==> src/rtl/router_pkg.sv <==
// Shared types and constants for the router packet writer slice.
package router_pkg;

  localparam int ADDR_W   = 2;
  localparam int DATA_W   = 8;
  localparam int NUM_DEST = 3;

  localparam logic [ADDR_W-1:0] ADDR_INVALID = 2'b11;

  typedef enum logic [2:0] {
    DECODE_ADDRESS,
    WAIT_TILL_EMPTY,
    LOAD_FIRST_DATA,
    LOAD_DATA,
    FIFO_FULL_STATE,
    LOAD_AFTER_FULL,
    LOAD_PARITY,
    CHECK_PARITY_ERROR
  } state_t;

  // Address 3 shifts out of range and yields no strobe at all.
  function automatic logic [NUM_DEST-1:0] dest_onehot(input logic [ADDR_W-1:0] addr);
    return NUM_DEST'(1) << addr;
  endfunction

endpackage

==> src/rtl/router_byte_hold.sv <==
// Byte storage for the packet writer: held payload byte, received parity, parity accumulator.
// Accumulator exists only when ROUTER_PARITY_CHECK_EN is defined.
module router_byte_hold
  import router_pkg::*;
(
  input  logic              clock,
  input  logic              resetn,
  input  logic              hold_ld,
  input  logic              rx_par_ld,
  input  logic              par_seed,
  input  logic              par_acc,
  input  logic [DATA_W-1:0] byte_in,
  input  logic [DATA_W-1:0] par_in,
  output logic [DATA_W-1:0] hold_byte,
  output logic [DATA_W-1:0] rx_parity,
  output logic [DATA_W-1:0] calc_parity
);

  always_ff @(posedge clock) begin
    if (!resetn) begin
      hold_byte <= '0;
      rx_parity <= '0;
    end else begin
      if (hold_ld)   hold_byte <= byte_in;
      if (rx_par_ld) rx_parity <= byte_in;
    end
  end

`ifdef ROUTER_PARITY_CHECK_EN
  logic [DATA_W-1:0] par_acc_q;

  always_ff @(posedge clock) begin
    if (!resetn)       par_acc_q <= '0;
    else if (par_seed) par_acc_q <= par_in;
    else if (par_acc)  par_acc_q <= par_acc_q ^ par_in;
  end

  assign calc_parity = par_acc_q;
`else
  logic unused_par;
  assign unused_par  = ^{par_seed, par_acc, par_in};
  assign calc_parity = '0;
`endif

endmodule

==> src/rtl/router_pkt_writer.sv <==
// Router input FSM: decodes the header, writes header/payload/parity into one of three FIFOs.
// Optional parity checking is enabled by defining ROUTER_PARITY_CHECK_EN.
module router_pkt_writer
  import router_pkg::*;
(
  input  logic                clock,
  input  logic                resetn,
  input  logic                pkt_valid,
  input  logic [DATA_W-1:0]   data_in,
  input  logic [NUM_DEST-1:0] fifo_full,
  input  logic [NUM_DEST-1:0] fifo_empty,
  output logic                busy,
  output logic [NUM_DEST-1:0] write_enb,
  output logic                lfd_state,
  output logic [DATA_W-1:0]   data_out,
  output logic                err
);

  state_t            state, state_nx;
  logic [ADDR_W-1:0] addr_q;
  logic [DATA_W-1:0] header_q;
  logic [DATA_W-1:0] hold_byte, rx_parity, calc_parity;
  logic              we, hdr_ld, hold_ld, rx_par_ld, par_seed, par_acc;

  always_ff @(posedge clock) begin
    if (!resetn) state <= DECODE_ADDRESS;
    else         state <= state_nx;
  end

  always_ff @(posedge clock) begin
    if (!resetn)     addr_q <= '0;
    else if (hdr_ld) addr_q <= data_in[ADDR_W-1:0];
  end

  always_ff @(posedge clock) begin
    if (hdr_ld) header_q <= data_in;
  end

  always_comb begin
    state_nx  = state;
    busy      = 1'b1;
    we        = 1'b0;
    lfd_state = 1'b0;
    data_out  = '0;
    hdr_ld    = 1'b0;
    hold_ld   = 1'b0;
    rx_par_ld = 1'b0;
    par_seed  = 1'b0;
    par_acc   = 1'b0;
    case (state)
      DECODE_ADDRESS: begin
        busy = 1'b0;
        if (pkt_valid && data_in[ADDR_W-1:0] != ADDR_INVALID) begin
          hdr_ld   = 1'b1;
          state_nx = fifo_empty[data_in[ADDR_W-1:0]] ? LOAD_FIRST_DATA : WAIT_TILL_EMPTY;
        end
      end
      WAIT_TILL_EMPTY: begin
        if (fifo_empty[addr_q]) state_nx = LOAD_FIRST_DATA;
      end
      LOAD_FIRST_DATA: begin
        we        = 1'b1;
        lfd_state = 1'b1;
        data_out  = header_q;
        par_seed  = 1'b1;
        state_nx  = LOAD_DATA;
      end
      LOAD_DATA: begin
        busy = 1'b0;
        if (!pkt_valid) begin
          rx_par_ld = 1'b1;
          state_nx  = LOAD_PARITY;
        end else if (!fifo_full[addr_q]) begin
          we       = 1'b1;
          data_out = data_in;
          par_acc  = 1'b1;
        end else begin
          hold_ld  = 1'b1;
          state_nx = FIFO_FULL_STATE;
        end
      end
      FIFO_FULL_STATE: begin
        if (!fifo_full[addr_q]) state_nx = LOAD_AFTER_FULL;
      end
      LOAD_AFTER_FULL: begin
        we       = 1'b1;
        data_out = hold_byte;
        par_acc  = 1'b1;
        state_nx = LOAD_DATA;
      end
      LOAD_PARITY: begin
        if (!fifo_full[addr_q]) begin
          we       = 1'b1;
          data_out = rx_parity;
          state_nx = CHECK_PARITY_ERROR;
        end
      end
      CHECK_PARITY_ERROR: state_nx = DECODE_ADDRESS;
      default:            state_nx = DECODE_ADDRESS;
    endcase
  end

  assign write_enb = dest_onehot(addr_q) & {NUM_DEST{we}};

  router_byte_hold u_byte_hold (
    .clock       (clock),
    .resetn      (resetn),
    .hold_ld     (hold_ld),
    .rx_par_ld   (rx_par_ld),
    .par_seed    (par_seed),
    .par_acc     (par_acc),
    .byte_in     (data_in),
    .par_in      (data_out),
    .hold_byte   (hold_byte),
    .rx_parity   (rx_parity),
    .calc_parity (calc_parity)
  );

`ifdef ROUTER_PARITY_CHECK_EN
  // err is sticky across packets; only the parity check cycle rewrites it.
  always_ff @(posedge clock) begin
    if (!resetn)                          err <= 1'b0;
    else if (state == CHECK_PARITY_ERROR) err <= (calc_parity != rx_parity);
  end
`else
  assign err = 1'b0;
`endif

endmodule

==> config.mk <==
export PLATFORM = ihp-sg13g2
export DESIGN_NAME = router_pkt_writer
export DESIGN_NICKNAME = d
export VERILOG_FILES = /design/src/rtl/router_pkg.sv /design/src/rtl/router_byte_hold.sv /design/src/rtl/router_pkt_writer.sv
export SDC_FILE = /design/constraint.sdc
export NUM_CORES = 1
export LEC_CHECK = 0
export BUFFER_PORTS_ARGS = -buffer_cell sg13g2_buf_4
export CORE_ASPECT_RATIO = 0.8
export CORE_UTILIZATION = 25
export DETAILED_ROUTE_END_ITERATION = 10
export PLACE_DENSITY = 0.47
export SYNTH_ARGS = -nofsm -noshare
export SYNTH_HDL_FRONTEND = slang
export SYNTH_SLANG_ARGS = --single-unit
==> constraint.sdc <==
create_clock -name clock -period 2.3 [get_ports clock]
set_input_delay 0.46 -clock clock [delete_from_list [all_inputs] [get_ports clock]]
set_output_delay 0.46 -clock clock [all_outputs]
set_load 0.05 [all_outputs]
==> results <==
- After floorplanning, the core was divided into 25 placement rows.
- Hold repair after CTS inserted 0 buffers.
- Timing would allow up to 491 MHz.
- The total chip power is 1.71 mW.
- The most instantiated library cell after synthesis is sg13g2_nand2_1.
- The time the final worst path needs with I/O delays and setup is 2.03 ns.
- The worst flop-to-flop path endpoint is u_byte_hold.hold_byte[5].
- The post-synthesis cell count is 192.
- The number of library cell types mapped by synthesis is 33.
- For hold timing, the worst endpoint is u_byte_hold.hold_byte[3].
- The setup slack of the worst register-to-register path is 0.89 ns.
- The count of pins over their slew limit is 0.
- The via count of the first global-routing pass was 1593.
- The number of flip-flops and latches in the synthesized netlist is 29.
- By area the synthesized netlist is led by sg13g2_dfrbpq_1 46%, sg13g2_nand2_1 8.5%, sg13g2_mux2_1 7.1%.
- Prior to clock tree synthesis, the placed netlist has a worst setup slack of 0.303 ns.
- The library cell occupying the most area in the post-synthesis netlist is sg13g2_dfrbpq_1.
- The post-DP HPWL is 5070 µm.
- Dividing the detail-routed wire length by the instance count gives 25.4 µm.
- The critical path data required time is 1.84 ns.
- In this run the tightest slew margin relative to its limit is 85.9%.
- Pin placement for this block handled 31 I/O pins.
- The placed instance count is 252.
- STA classifies the critical path startpoint as a flip-flop.
- After detailed routing, the wire length on Metal2 is 3160 µm.
- CTS built an H-tree with a depth of 3.
- The cell depth of the worst min-delay path is 2.
- The total wirelength of the detailed-routed design is 6720 µm.
- Setup repair after global routing left no endpoint under its margin.
- At the end of routability-driven placement, the weighted congestion stood at 0.484.
- Detailed routing placed a total of 36 µm of wire on Metal4.
- The mean area per synthesized cell is 16.0 µm².
- The critical path class is reg2out.
- Measured on the finished design, the core utilization comes to 32.6%.
- Compared with the post-synthesis result, the final layout area differs by 23.8%.
- The final total negative setup slack is 0 ns.
- In this run the most critical hold path is launched from u_byte_hold.hold_byte[3].
- The initial antenna violation count is 0.
- Before antenna repair, the detailed router went through 4 iterations.
- The DRC marker count from the first detailed-route iteration is 59.
- The aggregate global routing overflow is 0.
- Among all flip-flop cells after synthesis, the most frequent one is sg13g2_dfrbpq_1.
- The leakage power is 503 nW.
- The area of the mapped netlist is 3070 µm².
- The number of warnings reported in the yosys synthesis log is 1.
- The fraction of final layout cells with drive strength greater than 1 is 17.4%.
- The initial standard-cell utilization of the core is 26.3%.
- The worst hold path belongs to the class reg2reg.
- The number of hold-slack violations in the final timing report is 0.
- Across the run, the number of max-cap violations was 0.
- The share of the synthesized area in the top cell type is 46.3%.
- The width of the chip is 159 µm.
- The total global routing track utilization is 4.55%.
- The run finished with clean final reports.
- The power density over cell area is 450 nW/µm².
- Across the VDD grid, the largest voltage drop is 5.55 mV.
- The number of buffers inserted by post-CTS setup repair is 0.
- The TritonCTS clock tree is built.
- Along the worst path, the maximum fanout reaches 7.
- The global-route wire length before repair is 10400 µm.
- Setup violations remaining at the end of the flow were counted as 0.
- For the pin with the worst max-slew slack, the measured transition is 0.353 ns.
- The clock network latency to the later pin of the worst-skew pair is 0.22 ns.
- For this run, design rule violations remaining after detail routing come to 0.
- The design received a total of 0 well taps at floorplan.
- The pin count of the biggest net entering global routing is 9.
- The area of all sequential standard cells is 1420 µm².
- The buffer levels on the longest clock path is 2.
- The area inside the core boundary is 11700 µm².
- The average via count per standard cell is 5.48.
- The total clock sinks is 29.
- Across the routed clock network, the largest skew measured is 0.00697 ns.
- The worst path setup slack after routing is 0.265 ns.
- By count the netlist is led by 36 x sg13g2_nand2_1, 29 x sg13g2_dfrbpq_1, 19 x sg13g2_a21oi_1, 13 x sg13g2_o21ai_1.
- In this run the remaining antenna-violating nets after routing total 0.
- The number of cells in the finished layout apart from fillers is 264.
- Input and output buffers added on the ports amount to 29.
- The startpoint of the lowest-slack register-to-register path is addr_q[0].
- The final critical-path share of the clock period is 88.5%.
- Once the clock tree was built, the resizer swapped 0 gates to a different size.
- Summing all multi-input logic gate instances after layout gives 1450 µm².
- The layout net count is 280.
- Sequential cells were found to cover 46.3% of the synthesized design area.
- The CTS root buffer is sg13g2_buf_4.
- The clock-pin slew on the worst setup and hold paths is 0.04 ns.
- Measured in cells, the most critical reg-to-reg path has a length of 6.
- The via count is 1448.
- At the worst endpoint, the arrival time is 1.57 ns.
- The TritonCTS buffer count is 9.
- In this run the vertical extent of the chip is 134 µm.
- The repair_antennas step left the layout with diodes totalling 0.
- The floorplan step defined a die boundary enclosing 21300 µm².
- The worst setup path is captured at an output port.
- After detailed routing, the Metal3 layer carries 3520 µm of wire.
- The number of max-fanout violations in the final report is 0.
- The number of fill cells in the layout is 796.
## critical path, cell delays in order, from the launching register on
cell and delay [ns]:
sg13g2_dfrbpq_1 0.26, sg13g2_mux2_2 0.22, sg13g2_a221oi_1 0.22, sg13g2_and2_1 0.25, sg13g2_buf_1 0.15, sg13g2_nand2_1 0.06
sg13g2_nand3_1 0.05, sg13g2_buf_4 0.13
## power breakdown
part,internal [mW],switching (mW),total (mW)
combinational,0.236,0.322,0.557
clock,0.147,0.136,0.284
sequential,0.824,0.0449,0.869
total,1.21,0.503,1.71
## cell type report
| cell class | instances | share of cell area (%) |
|---|---|---|
| multi-input combinational | 144 | 38.3 |
| clock buffer | 9 | 3.44 |
| tie | 30 | 5.74 |
| timing repair buffer | 43 | 13.8 |
| clock inverter | 3 | 0.430 |
| inverter | 6 | 0.908 |
| sequential | 29 | 37.4 |
## kinds of logic after synthesis
family	synth area share, %
compound gates	15.5
buf+inv	5.80
flops	46.3
mux	8.40
other cells	0.473
simple gates	23.5
## cell usage in the layout (no fill, tap or decap), drive strengths merged
master / instances
o21ai: 13
a221oi: 5
nor2: 8
dfrbpq: 29
tielo: 1
nand3b: 2
or2: 1
mux2: 14
nor3: 4
nand3: 8
nand2b: 12
buf: 52
and3: 2
nand4: 1
inv: 9
nor4: 1
nor2b: 2
nand2: 36
or3: 1
a22oi: 9
tiehi: 29
a21oi: 20
and2: 5
## flip-flops by register name, indices dropped and copies added, names as in the netlist
name / cells
header_q: 8
addr_q: 2
u_byte_hold.rx_parity: 8
u_byte_hold.hold_byte: 8
state: 3
## per-layer routing
metal / GRT usage, % / part of all wire [%]
Metal5: 0 / 0
Metal2: 9.50 / 47
Metal3: 8.74 / 52
Metal4: 0 / 0.54
## how the worst max path moves through the flow
stage          slack (ns)  cells after the start         start           end
2_1_floorplan        0.26                      5      state[1]  write_enb[0]
3_3_place_gp         0.31                      8  fifo_full[0]   data_out[5]
3_5_place_dp         0.30                      8  fifo_full[2]   data_out[5]
4_1_cts              0.22                      7     addr_q[1]   data_out[5]
5_1_grt              0.11                      7     addr_q[1]   data_out[5]
6_report             0.27                      7     addr_q[1]   data_out[7]
## metrics by stage
step | cell area, µm² | hold slack (ns)
finish | 3800 | 0.307
detailed placement | 3650 | 0.297
CTS | 3800 | 0.309
floorplan | 3270 | 0.283
global placement | 3650 | 0.298
global route | 3800 | 0.322
No activity file was read; power rests on OpenSTA's default activity.
